--- src/rtl/reg_store_ctrl.sv ---
// Store sequencer: captures A/B and a base address, then writes A to base and B to base+1.
// Optional ready-wait abort is built when STORE_TIMEOUT_EN is defined.
module reg_store_ctrl #(
    parameter int DATA_W   = 16,
    parameter int ADDR_W   = 8,
    parameter int MAX_WAIT = 15
) (
    input  logic              clk,
    input  logic              reset,
    input  logic              start,
    input  logic              store_a,
    input  logic              store_b,
    input  logic [ADDR_W-1:0] base_addr,
    input  logic [DATA_W-1:0] A,
    input  logic [DATA_W-1:0] B,
    input  logic              datamem_ready,
    output logic              datamem_we,
    output logic [ADDR_W-1:0] datamem_addr,
    output logic [DATA_W-1:0] datamem_in,
    output logic              busy,
    output logic              done,
    output logic              err
);

    typedef enum logic [1:0] {
        IDLE = 2'd0,
        WR_A = 2'd1,
        WR_B = 2'd2,
        DONE = 2'd3
    } state_t;

    state_t            state_q;
    logic [DATA_W-1:0] b_q;
    logic [ADDR_W-1:0] base_q;
    logic              sb_q;
    logic              abort_s;

    if (MAX_WAIT < 1) begin : g_max_wait_chk
        $error("MAX_WAIT must be at least 1");
    end

`ifdef STORE_TIMEOUT_EN
    localparam int WAIT_W = $clog2(MAX_WAIT + 1);

    logic [WAIT_W-1:0] wait_q;
    logic              in_wr_s;

    assign in_wr_s = (state_q == WR_A) || (state_q == WR_B);
    // A handshake on the abort edge still wins over the abort.
    assign abort_s = in_wr_s && !datamem_ready && (wait_q == WAIT_W'(MAX_WAIT));

    // Wait counter: counts stalled cycles in a write state, cleared everywhere else.
    always_ff @(posedge clk or posedge reset) begin
        if (reset) begin
            wait_q <= '0;
        end else if (in_wr_s && !datamem_ready && !abort_s) begin
            wait_q <= wait_q + WAIT_W'(1);
        end else begin
            wait_q <= '0;
        end
    end

    // Error pulse, coincident with the done pulse of an aborted command.
    always_ff @(posedge clk or posedge reset) begin
        if (reset) begin
            err <= 1'b0;
        end else begin
            err <= abort_s;
        end
    end
`else
    assign abort_s = 1'b0;
    assign err     = 1'b0;
`endif

    // Command FSM with registered memory-port and status outputs.
    always_ff @(posedge clk or posedge reset) begin
        if (reset) begin
            state_q      <= IDLE;
            datamem_we   <= 1'b0;
            datamem_addr <= '0;
            datamem_in   <= '0;
            busy         <= 1'b0;
            done         <= 1'b0;
            b_q          <= '0;
            base_q       <= '0;
            sb_q         <= 1'b0;
        end else begin
            case (state_q)
                IDLE: begin
                    done <= 1'b0;
                    if (start) begin
                        b_q    <= B;
                        base_q <= base_addr;
                        sb_q   <= store_b;
                        busy   <= 1'b1;
                        if (store_a) begin
                            state_q      <= WR_A;
                            datamem_we   <= 1'b1;
                            datamem_addr <= base_addr;
                            datamem_in   <= A;
                        end else if (store_b) begin
                            state_q      <= WR_B;
                            datamem_we   <= 1'b1;
                            datamem_addr <= base_addr + ADDR_W'(1);
                            datamem_in   <= B;
                        end else begin
                            state_q <= DONE;
                            done    <= 1'b1;
                        end
                    end
                end
                WR_A: begin
                    if (datamem_ready) begin
                        if (sb_q) begin
                            state_q      <= WR_B;
                            datamem_addr <= base_q + ADDR_W'(1);
                            datamem_in   <= b_q;
                        end else begin
                            state_q    <= DONE;
                            datamem_we <= 1'b0;
                            done       <= 1'b1;
                        end
                    end else if (abort_s) begin
                        state_q    <= DONE;
                        datamem_we <= 1'b0;
                        done       <= 1'b1;
                    end
                end
                WR_B: begin
                    if (datamem_ready || abort_s) begin
                        state_q    <= DONE;
                        datamem_we <= 1'b0;
                        done       <= 1'b1;
                    end
                end
                DONE: begin
                    state_q <= IDLE;
                    done    <= 1'b0;
                    busy    <= 1'b0;
                end
                default: begin
                    state_q    <= IDLE;
                    datamem_we <= 1'b0;
                    busy       <= 1'b0;
                    done       <= 1'b0;
                end
            endcase
        end
    end

endmodule

--- config.mk ---
export PLATFORM = asap7
export DESIGN_NAME = reg_store_ctrl
export DESIGN_NICKNAME = d
export VERILOG_FILES = /design/src/rtl/reg_store_ctrl.sv
export SDC_FILE = /design/constraint.sdc
export NUM_CORES = 1
export LEC_CHECK = 0
export BUFFER_PORTS_ARGS = -buffer_cell BUFx4_ASAP7_75t_R
export CAP_MARGIN = 0
export CORE_MARGIN = 1
export CORE_UTILIZATION = 57
export CORNER = BC
export CTS_BUF_LIST = BUFx8_ASAP7_75t_R
export CTS_CLUSTER_DIAMETER = 25
export CTS_CLUSTER_SIZE = 30
export DETAILED_ROUTE_END_ITERATION = 12
export GPL_TIMING_DRIVEN = 0
export PLACE_DENSITY = 0.84
export SLEW_MARGIN = 0
export SYNTH_ARGS = -nofsm -noshare
export SYNTH_HDL_FRONTEND = slang
export SYNTH_SLANG_ARGS = --single-unit
--- constraint.sdc ---
# times in ps, capacitances in fF
create_clock -name clk -period 200 [get_ports clk]
set_input_delay 10 -clock clk [delete_from_list [all_inputs] [get_ports clk]]
set_output_delay 10 -clock clk [all_outputs]
set_load 10 [all_outputs]
* After elaboration in Yosys (flattened, before gate mapping)
Index checks and enable logic that the tools add are counted.
Word-level totals: flip-flop bits (word level) 54, input port bits 46, output and inout bits 28, logic and storage cells 65
Operators by class: add/sub/neg operators 2, equality and inequality tests 9, mux-type cells 35, reduce and logical (&&, ||, !) cells 10
Operators with widths (count):
- $mux 16 | 5
- $mux 8 | 5
- $pmux 16 s2 | 1
- $add 8x1->8 const B | 2
- $pmux 8 s2 | 1
- $mux 1 | 15
- $ne 2x2->1 const B | 5
- $mux 2 | 4
- $pmux 2 s4 | 1
- $reduce_and 3->1 | 2
- $reduce_and 6->1 | 1
- $reduce_and 5->1 | 1
- $eq 2x2->1 const B | 2
- $pmux 1 s4 | 1
- $reduce_and 2->1 | 2
- $reduce_bool 2->1 | 2
- $ne 3x3->1 const B | 1
- $pmux 1 s3 | 1
- $reduce_bool 3->1 | 1
- $eq 2x1->1 const B | 1
- $logic_not 2->1 | 1
- $pmux 1 s2 | 1

* Logic depth before layout (Yosys ltp)
Gate-level depths: netlist of the first run.
word-level depth 5, gate-level depth with buffers 7, mapped depth without buffers 5

* Worst setup path before layout of the first run
OpenSTA, ideal clock, no wires.
path type flip-flop to flip-flop, from reg base_q[1], to reg datamem_addr[7], setup time 5.9 ps, arrival 186.6 ps, slack 7.4 ps, cell stages (with the launch flop) 6, path buffers 0, clock period less this slack 192.6 ps, cells stage by stage DFFASRHQNx1 -> OR5x1 -> OR3x1 -> XOR2x2 -> OR3x1 -> OA211x2
On the way: word-level cells in the longest chain between the ends 4
RTL lines:
- start: declaration | RTL line 34 | logic [ADDR_W-1:0] base_q;
- start signal: assignment | RTL line 94 | base_q <= base_addr;
- $add 8x1->8 | RTL line 117 | datamem_addr <= base_q + ADDR_W'(1);
- $mux 8 | RTL line 115 | if (sb_q) begin
- $mux 8 | RTL line 114 | if (datamem_ready) begin
- $pmux 8 s2 | RTL line 89 | case (state_q)
- end signal: assignment | RTL line 100 | datamem_addr <= base_addr;
- end signal: assignment | RTL line 105 | datamem_addr <= base_addr + ADDR_W'(1);
- end signal: assignment | RTL line 117
- end: declaration | RTL line 18 | output logic [ADDR_W-1:0] datamem_addr,
Every way passes these cells. The select of a mux whose other input is x is not followed. A chain may end at the register's enable or synchronous reset.

* Final worst setup path of the first run
from reg base_q[0], to reg datamem_addr[7]
Same word-level chain as after synthesis.

==> impl_metrics.yaml, run 1 <==
worst_setup_path:
  crit_fanout: 5
  r2r_end: "datamem_addr[7]"
  crit_type: "reg2reg"
  worstSetupStartpointType: "flop"
  crit_arrival_ps: 229
  worst_r2r_path_depth: 6
  regToRegSetupSlack_ps: 3
  timing.rr.start: "base_q[0]"
  cp-end-kind: "flop"
  cp.required_ps: 232
layout:
  final_cells: 553
  area_delta_synth_final_pct: 36.2
  final-seq-area_um2: 20.5
  fillCellCount: 396
  multi_input_area_um2: 20.5
  nets: 534
  diodes: 0
  drive_gt1_frac: 0.452
floorplanning:
  die_w_um: 10.8
  dieHeight_um: 10.8
  rows: 32
  ioPinCount: 74
  core_um2: 75.6
  initial_core_util: 0.585
  die-area_um2: 117
global_route:
  grt_pass1_wl_mm: 1.58
  grt_pass1_vias: 3469
  grt_max_degree: 18
  grt_usage: 0.107
  overflow: 0
sta:
  worst_slack_ps: 2.92
  skew_ps: 3.21
  min_period_over_period: 0.985
  fin_crit_ps: 197
  fin_tns_setup_ps: 0
  worst_pin_slew_ps: 73.1
  whs_ps: 1.24
  slew_viol_final: 0
  rsz0062_at_grt: "false"
  clock.fmax_mhz: 5070
  finalSetupViolCount: 0
  slew_headroom: 0.771
  hold_viol_final: 0
power:
  ir_drop_v: 0.0115
  p_total_w: 0.00275
  power_leakage_nw: 32.4
  powerDensity_mw_per_mm2: 45600
synth:
  synth_cells: 319
  synthAdderAreaFrac: 0
  synth-seq-cells: 54
  syn_avg_cell_area_um2: 0.139
  synth_comb_area_leader: "compound AO/OA/AOI/OAI gates"
  yosys.area_share.simple: 0.179
  syn_area_um2: 44.2
  yosysSeqAreaShare: 0.463
  synth-xor-area-share: 0.0399
  yosysWarnings: 1
  synth_compound_area_frac: 0.244
  yosysUniqueCellTypes: 27
cts:
  cts_made_buffers: 5
  cts_max_path_buffers: 2
  cts_tree: "built"
  clk_pin_slew_ps: 18
  cts-root-buf: "BUFx8"
  h-tree-depth: 2
  cts.sinks: 54
  insertion_delay_ps: 38
route:
  drt-vias-per-instance: 6.45
  drt_iter0_markers: 69
  drc_errors: 0
  dr.pass1.iters: 3
  ant_nets: 0
  vias: 3565
  totalWireLength_um: 986
  wl_per_cell_um: 1.78
status:
  status: "finished, final reports clean"
placement:
  place_congestion: 0.510
  hpwl_um: 726
  dp.cells: 511
  port_buffers: 72
  place_ws_ps: -0.652
hold_path:
  min_path_type: "in2reg"
  whs_path_depth: 3
  hold_path_end: "b_q[5]"
  holdCritStartpoint: "B[5]"
job:
  drv_cap: 0
power breakdown:
group          internal [W]  total, W  switching, W
combinational      0.000731   0.00164      0.000908
clock              0.000139  0.000269      0.000130
sequential         0.000714  0.000837      0.000122
total               0.00158   0.00275       0.00116
final cells by class:
| class | instances | share of cell area |
|---|---|---|
| Sequential cell | 54 | 0.340 |
| Tie cell | 55 | 0.0400 |
| Buffer | 21 | 0.0279 |
| Clock inverter | 2 | 0.00170 |
| Inverter | 36 | 0.0262 |
| Multi-Input combinational cell | 206 | 0.341 |
| Clock buffer | 6 | 0.0174 |
| Timing Repair Buffer | 109 | 0.175 |
| Tap cell | 64 | 0.0310 |
placed cells by master, fill, tap and decap left out, types with 2 or more instances in the layout:
master	n
OAI21x1	4
BUFx4	72
NAND2x1	50
DFFASRHQNx1	54
OR5x1	3
INVx1	37
OA211x2	25
OA21x2	26
AND2x2	19
BUFx3	13
OR3x1	6
AND3x1	3
XOR2x2	4
AOI21x1	2
AO21x1	46
XNOR2x2	7
OR4x1	2
BUFx6f	2
TIEHIx1	54
BUFx2	41
BUFx8	6
logic make-up (layout without fill, tap and decap cells):
logic type	Yosys count	count (layout)
buffers and inverters	57	174
xor gates and xnor gates	11	11
other	2	55
DFF	54	54
AOI/OAI and AO/OA	107	107
and+or+nand+nor	88	88
worst max path at each step:
stage                       to  depth (start not counted)  slack [ps]       start
2_1_floorplan  datamem_addr[7]                          5           7   base_q[1]
3_3_place_gp   datamem_addr[7]                          5           1   base_q[1]
3_5_place_dp   datamem_addr[7]                          5        -0.7   base_q[1]
4_1_cts        datamem_addr[0]                          7           1  state_q[0]
5_1_grt        datamem_addr[7]                          6         0.4   base_q[0]
6_report       datamem_addr[7]                          6           3   base_q[0]
cells in the mapped netlist (all sizes together):
cell,number,share of area
DFFASRHQN,54,0.46
NAND2,51,0.10
AO21,47,0.093
INV,36,0.036
OA21,26,0.060
OA211,25,0.066
BUF,21,0.037
AND2,19,0.038
XNOR2,7,0.025
OR3,6,0.012
OAI21,4,0.011
XOR2,4,0.015
AND3,3,0.0059
OR5,3,0.0079
AOI21,2,0.0053
OR4,2,0.0046
AND5,1,0.0026
AO221,1,0.0033
AO22,1,0.0030
AO32,1,0.0026
NAND3,1,0.0036
NOR2,1,0.0020
OR2,1,0.0020
TIEHI,1,0.00099
TIELO,1,0.00099
sequential cells by signal, indices dropped and copies added (netlist names):
name / cells
state_q: 2
done: 1
datamem_in: 16
datamem_addr: 8
busy: 1
sb_q: 1
b_q: 16
datamem_we: 1
base_q: 8
critical path, cell delays in order, from the launching register on:
cell and delay, ps:
DFFASRHQNx1 44, BUFx6f 17, OR5x1 38, OR3x1 27, XOR2x2 21, OR3x1 19, OA211x2 25
metal layers:
| layer | routed length (um) | GRT usage | vias up |
|---|---|---|---|
| M1 | - | - | 1343 |
| M2 | 323 | 0.233 | 1904 |
| M3 | 510 | 0.231 | 271 |
| M4 | 115 | 0.0303 | 47 |
| M5 | 37 | 0.0274 | 0 |
| M6 | 0 | 0 | 0 |
| M7 | 0 | 0 | - |
through the flow:
step,util,instance area [um^2]
floorplan,-,46.5
global placement,0.737,55.7
detailed placement,0.745,56.3
CTS,0.789,59.6
global route,0.796,60.2
finish,0.796,60.2
repair_timing:
| item | in CTS | in global routing |
|---|---|---|
| setup buffers | 2 | 6 |
| hold buffers | 26 | 0 |
| pin swaps | 0 | 4 |
| hold endpoints to repair | 38 | 0 |
| cloned | 0 | 0 |
| resized for setup | 1 | 5 |
| endpoints found under the setup margin | 2 | 20 |
Power figures use the tool's default switching activity.
==> run 2: changes to the inputs <==
- CAP_MARGIN: 0 -> 20
- CELL_PAD_IN_SITES_DETAIL_PLACEMENT: unset -> 2
- CELL_PAD_IN_SITES_GLOBAL_PLACEMENT: unset -> 2
- CORE_UTILIZATION: 57 -> 40
- PLACE_DENSITY: 0.84 -> unset
- PLACE_DENSITY_LB_ADDON: unset -> 0.1
- clock period: 200 -> 240 ps (I/O delays scaled with it)
==> run 2 against run 1 <==
Effect of this change:
- fmax down 5.1%
- register-to-register slack improved by 29 ps
- critical path depth down 1
- first-iteration DRC count decreased by 1.4%
- clock skew fell by 0.36 ps
- via count down 1.2%
- final area fell by 1.4%
- final cell count up 0.36%
- wire length increased by 15%
- combinational power is 20% lower
- global-route usage fell by 1.6 points
- sequential cell count unchanged
==> impl_metrics.yaml, run 2 (same netlist as run 1, synthesis figures left out) <==
status:
  status: "finished, final reports clean"
global_route:
  grt_pass1_wl_mm: 1.79
  grt_max_degree: 35
  grt_usage: 0.0911
  grt_pass1_vias: 3602
  overflow: 0
route:
  totalWireLength_mm: 1.13
  wl_per_cell_um: 2.04
  dr.pass1.iters: 3
  wl_m4_um: 88
  wl_m3_um: 587
  drt_iter0_markers: 68
  vias: 3522
  drc_errors: 0
  drt-vias-per-instance: 6.35
  drt-m2-wl_um: 414
  ant_nets: 0
sta:
  fin_crit_ps: 208
  rsz0062_at_grt: "false"
  hold_viol_final: 0
  slew_viol_final: 0
  finalSetupViolCount: 0
  worst_pin_slew_ps: 81.2
  min_period_over_period: 0.866
  skew_ps: 2.85
  fin_tns_setup_ps: 0
  clock.fmax_mhz: 4810
  slew_headroom: 0.746
layout:
  utilization: 0.552
  diodes: 0
  final_cell_mix: "BUFx4, DFFASRHQNx1, TIEHIx1"
  nets: 524
  fin_area_um2: 59.4
  reg_top3: "b_q (16), datamem_in (16)"
  final_common_cell: "BUFx4"
  drive_gt1_frac: 0.441
  area_delta_synth_final_pct: 34.3
cts:
  cts_max_path_buffers: 2
  h-tree-depth: 2
  cts-root-buf: "BUFx8"
  insertion_delay_ps: 39
  cts_post_setup_buffers_inserted: 0
  cts.sinks: 54
  clk_pin_slew_ps: 15
  cts_made_buffers: 5
  cts_tree: "built"
  cts_resized: 0
power:
  powerDensity_mw_per_mm2: 37700
  p_int_w: 0.00127
  ir_drop_v: 0.0107
  power_leakage_nw: 31.3
  pwr-share-seq: 0.315
  p_sw_w: 0.000969
  clock_power_share: 0.096
  pwr-share-comb: 0.589
  switching_share: 0.433
worst_setup_path:
  worstSetupStartpointType: "flop"
  cp-end-kind: "flop"
  worst_r2r_path_depth: 5
  cp.required_ps: 273
  crit_fanout: 6
  crit_arrival_ps: 241
  crit_type: "reg2reg"
hold_path:
  min_path_type: "in2async"
placement:
  place_area_um2: 56.4
  place_congestion: 0.517
  port_buffers: 72
  hpwl_um: 829
floorplanning:
  die-area_um2: 157
  dieHeight_um: 12.5
  core_um2: 107
  ioPinCount: 74
  die_w_um: 12.5
  initial_core_util: 0.411
  rows: 38
job:
  drv_cap: 0
==> run 2: changes by cell type in the layout (fill, tap and decap cells not counted), sizes merged <==
cell | previous run | this run
INV | 38 | 39
BUF | 136 | 125
==> run 2: worst max-delay path, stage by stage, from the launching register on <==
cell	delay [ps]
DFFASRHQNx1	60
OR5x1	47
OR3x1	28
XOR2x2	20
OR3x1	20
OA211x2	27
==> run 2: area by class of cell <==
cell class / instances / area, um^2
fillers: 784 / 48.1
flip-flops and latches: 54 / 20.5
multi-input cells: 206 / 20.5
repair buffers: 99 / 9.56
tie cells: 55 / 2.41
well taps: 76 / 2.22
plain buffers: 21 / 1.62
inverters: 36 / 1.59
clock buffers: 5 / 0.875
clock inverters: 3 / 0.190
==> run 2: final timing paths <==
kind                                   endpoint  slack (ps)            start
worst max register to register  datamem_addr[7]          32        base_q[1]
worst min register to register  datamem_addr[0]          40  datamem_addr[0]
worst max-delay path            datamem_addr[7]          32        base_q[1]
worst min-delay path             datamem_in[12]           3            reset
max in group asynchronous            state_q[1]         183            reset
min in group clk                        b_q[10]           5            B[10]
==> run 2: timing repair <==
item | CTS | global route
hold endpoints to repair | 47 | 0
setup endpoints to repair | 0 | 0
hold buffers | 26 | 0
==> run 2: metrics by stage <==
step	std cells	power [W]	hold WS [ps]	worst slack, ps
after global placement	520	0.00201	34.6	38.2
final	555	0.00224	3.49	32.3
after detailed placement	521	0.00203	33.6	36.3
after floorplan	372	0.00174	15.7	47.4
after global routing	555	0.00231	3.01	28.5
after CTS	555	0.00225	4.06	33.9
==> run 2: metal layers <==
layer | vias to the layer above | GRT usage | share of wire
M7 | - | 0 | 0
M6 | 0 | 0 | 0
M5 | 0 | 0.0240 | 0.038
M4 | 52 | 0.0227 | 0.078
M3 | 185 | 0.203 | 0.52
M2 | 1962 | 0.191 | 0.37
M1 | 1323 | - | -
==> run 2: power by group through the flow <==
stage	clock network [W]	logic [W]	registers, W
finish	0.000215	0.00132	0.000706
CTS	0.000219	0.00132	0.000706
floorplan	0	0.00103	0.000703
detailed placement	0	0.00131	0.000715
global route	0.000226	0.00137	0.000715
global placement	0	0.00129	0.000712
==> run 3: changes to the inputs <==
- RECOVER_POWER: unset -> 25
==> run 3 against run 2 <==
Effect of this change:
- sequential share of layout area is 0.15 points higher
- wire length stayed put
- sequential cell count stayed put
- die area stayed put
- clock skew stayed put
- critical endpoint unchanged
- largest power group unchanged
==> impl_metrics.yaml, run 3 (same netlist as run 1, synthesis figures left out) <==
status:
  status: "finished, final reports clean"
cts:
  cts_resized: 0
  cts-root-buf: "BUFx8"
  ctsHoldBuffers: 26
  insertion_delay_ps: 39
  cts.sinks: 54
  cts_tree: "built"
  cts_made_buffers: 5
  h-tree-depth: 2
  clk_pin_slew_ps: 15
  cts_max_path_buffers: 2
  cts_post_setup_buffers_inserted: 0
placement:
  place_ws_ps: 36.3
  place_congestion: 0.517
  hpwl_um: 829
  port_buffers: 72
hold_path:
  min_path_type: "in2reg"
  hold_path_end: "b_q[10]"
  whs_path_depth: 3
  holdCritStartpoint: "B[10]"
worst_setup_path:
  worstSetupStartpointType: "flop"
  regToRegSetupSlack_ps: 32
  cp_common_cell: "OR3x1"
  cp.required_ps: 273
  crit_fanout: 6
  r2r_end: "datamem_addr[7]"
  crit_arrival_ps: 241
  timing.rr.start: "base_q[1]"
  critical_path.top_delay_family: "simple AND/OR/NAND/NOR gates"
  worst_r2r_path_depth: 5
  cpPeakStageDelay_ps: 60
  crit_buf_inv: 0
  cp-end-kind: "flop"
  path_cells: "OR5x1, OR3x1, XOR2x2, OR3x1, OA211x2"
  cpMaxStageDelayCell: "DFFASRHQNx1"
  crit_type: "reg2reg"
power:
  power_leakage_nw: 31.0
  p_total_w: 0.00224
  ir_drop_v: 0.0107
  powerDensity_mw_per_mm2: 37800
global_route:
  overflow: 0
  grt_pass1_wl_mm: 1.79
  grt_pass1_vias: 3602
  grt_max_degree: 35
  grt_usage: 0.0911
layout:
  nets: 524
  area_delta_synth_final_pct: 33.7
  final_cell_mix: "BUFx4, DFFASRHQNx1, TIEHIx1"
  diodes: 0
  fillCellCount: 787
  reg_top3: "b_q (16), datamem_in (16)"
  final_common_cell: "BUFx4"
  drive_gt1_frac: 0.438
route:
  drt_iter0_markers: 71
  dr.pass1.iters: 3
  wl_per_cell_um: 2.04
  drc_errors: 0
  totalWireLength_mm: 1.13
  ant_nets: 0
  vias: 3520
  drt-vias-per-instance: 6.34
sta:
  worst_slack_ps: 32.3
  fin_crit_ps: 208
  hold_viol_final: 0
  skew_ps: 2.85
  fin_tns_setup_ps: 0
  min_period_over_period: 0.866
  rsz0062_at_grt: "false"
  clock.fmax_mhz: 4810
  finalSetupViolCount: 0
  slew_headroom: 0.568
  slew_viol_final: 0
  worst_pin_slew_ps: 138
floorplanning:
  initial_core_util: 0.411
  rows: 38
  die-area_um2: 157
  ioPinCount: 74
  die_w_um: 12.5
  dieHeight_um: 12.5
  core_um2: 107
job:
  drv_cap: 0
==> run 3: cell count changes in the layout (fill, tap and decap cells not counted) <==
cell / previous run / this run
INVx2: 3 / 2
BUFx2: 45 / 46
INVx1: 35 / 36
BUFx16f: 1 / 0
==> run 3: final cells by class <==
cell class | instances | area [um^2] | area share
Sequential cell | 54 | 20.5 | 0.346
Buffer | 21 | 1.62 | 0.0274
Tap cell | 76 | 2.22 | 0.0375
Tie cell | 55 | 2.41 | 0.0407
Multi-Input combinational cell | 206 | 20.5 | 0.346
Clock inverter | 3 | 0.190 | 0.00321
Timing Repair Buffer | 99 | 9.32 | 0.158
Clock buffer | 5 | 0.875 | 0.0148
Inverter | 36 | 1.57 | 0.0266
==> run 3: where the power goes <==
part	internal (W)	switching, W	total [W]
Sequential	0.000596	0.000110	0.000706
Combinational	0.000571	0.000744	0.00131
Clock	0.0000999	0.000115	0.000215
==> run 3: worst max-delay path by stage <==
| stage | start | to | slack (ps) | cells past startpoint |
|---|---|---|---|---|
| finish | base_q[1] | datamem_addr[7] | 32 | 5 |
| global route | base_q[1] | datamem_addr[7] | 28 | 5 |
| CTS | base_q[1] | datamem_addr[7] | 34 | 5 |
| detailed placement | base_q[1] | datamem_addr[7] | 36 | 5 |
| global placement | base_q[1] | datamem_addr[7] | 38 | 5 |
| floorplan | base_q[1] | datamem_addr[7] | 47 | 5 |
==> run 3: routing by layer <==
metal	up-vias	routed length, um	global-route usage
M3	185	587	0.203
M1	1323	-	-
M6	0	0	0
M5	0	43	0.0240
M2	1960	414	0.191
M4	52	88	0.0227
M7	-	0	0
==> run 3: worst register-to-register path, delay by kind of cell (launching register included) <==
family	cells	stage delay, ps
AND/OR/NAND/NOR	3	96
flip-flops	1	60
AO/OA/AOI/OAI	1	27
XOR/XNOR	1	20
==> run 3: per-stage QoR <==
step                      instance area [um^2]  hold slack (ps)  cells   util
after floorplan                           46.5             15.7    372      -
after global placement                    56.1             34.6    520  0.522
after detailed placement                  56.4             33.6    521  0.525
after CTS                                 59.4             4.06    555  0.552
after global routing                      59.1             3.72    555  0.550
final                                     59.1             4.86    555  0.550
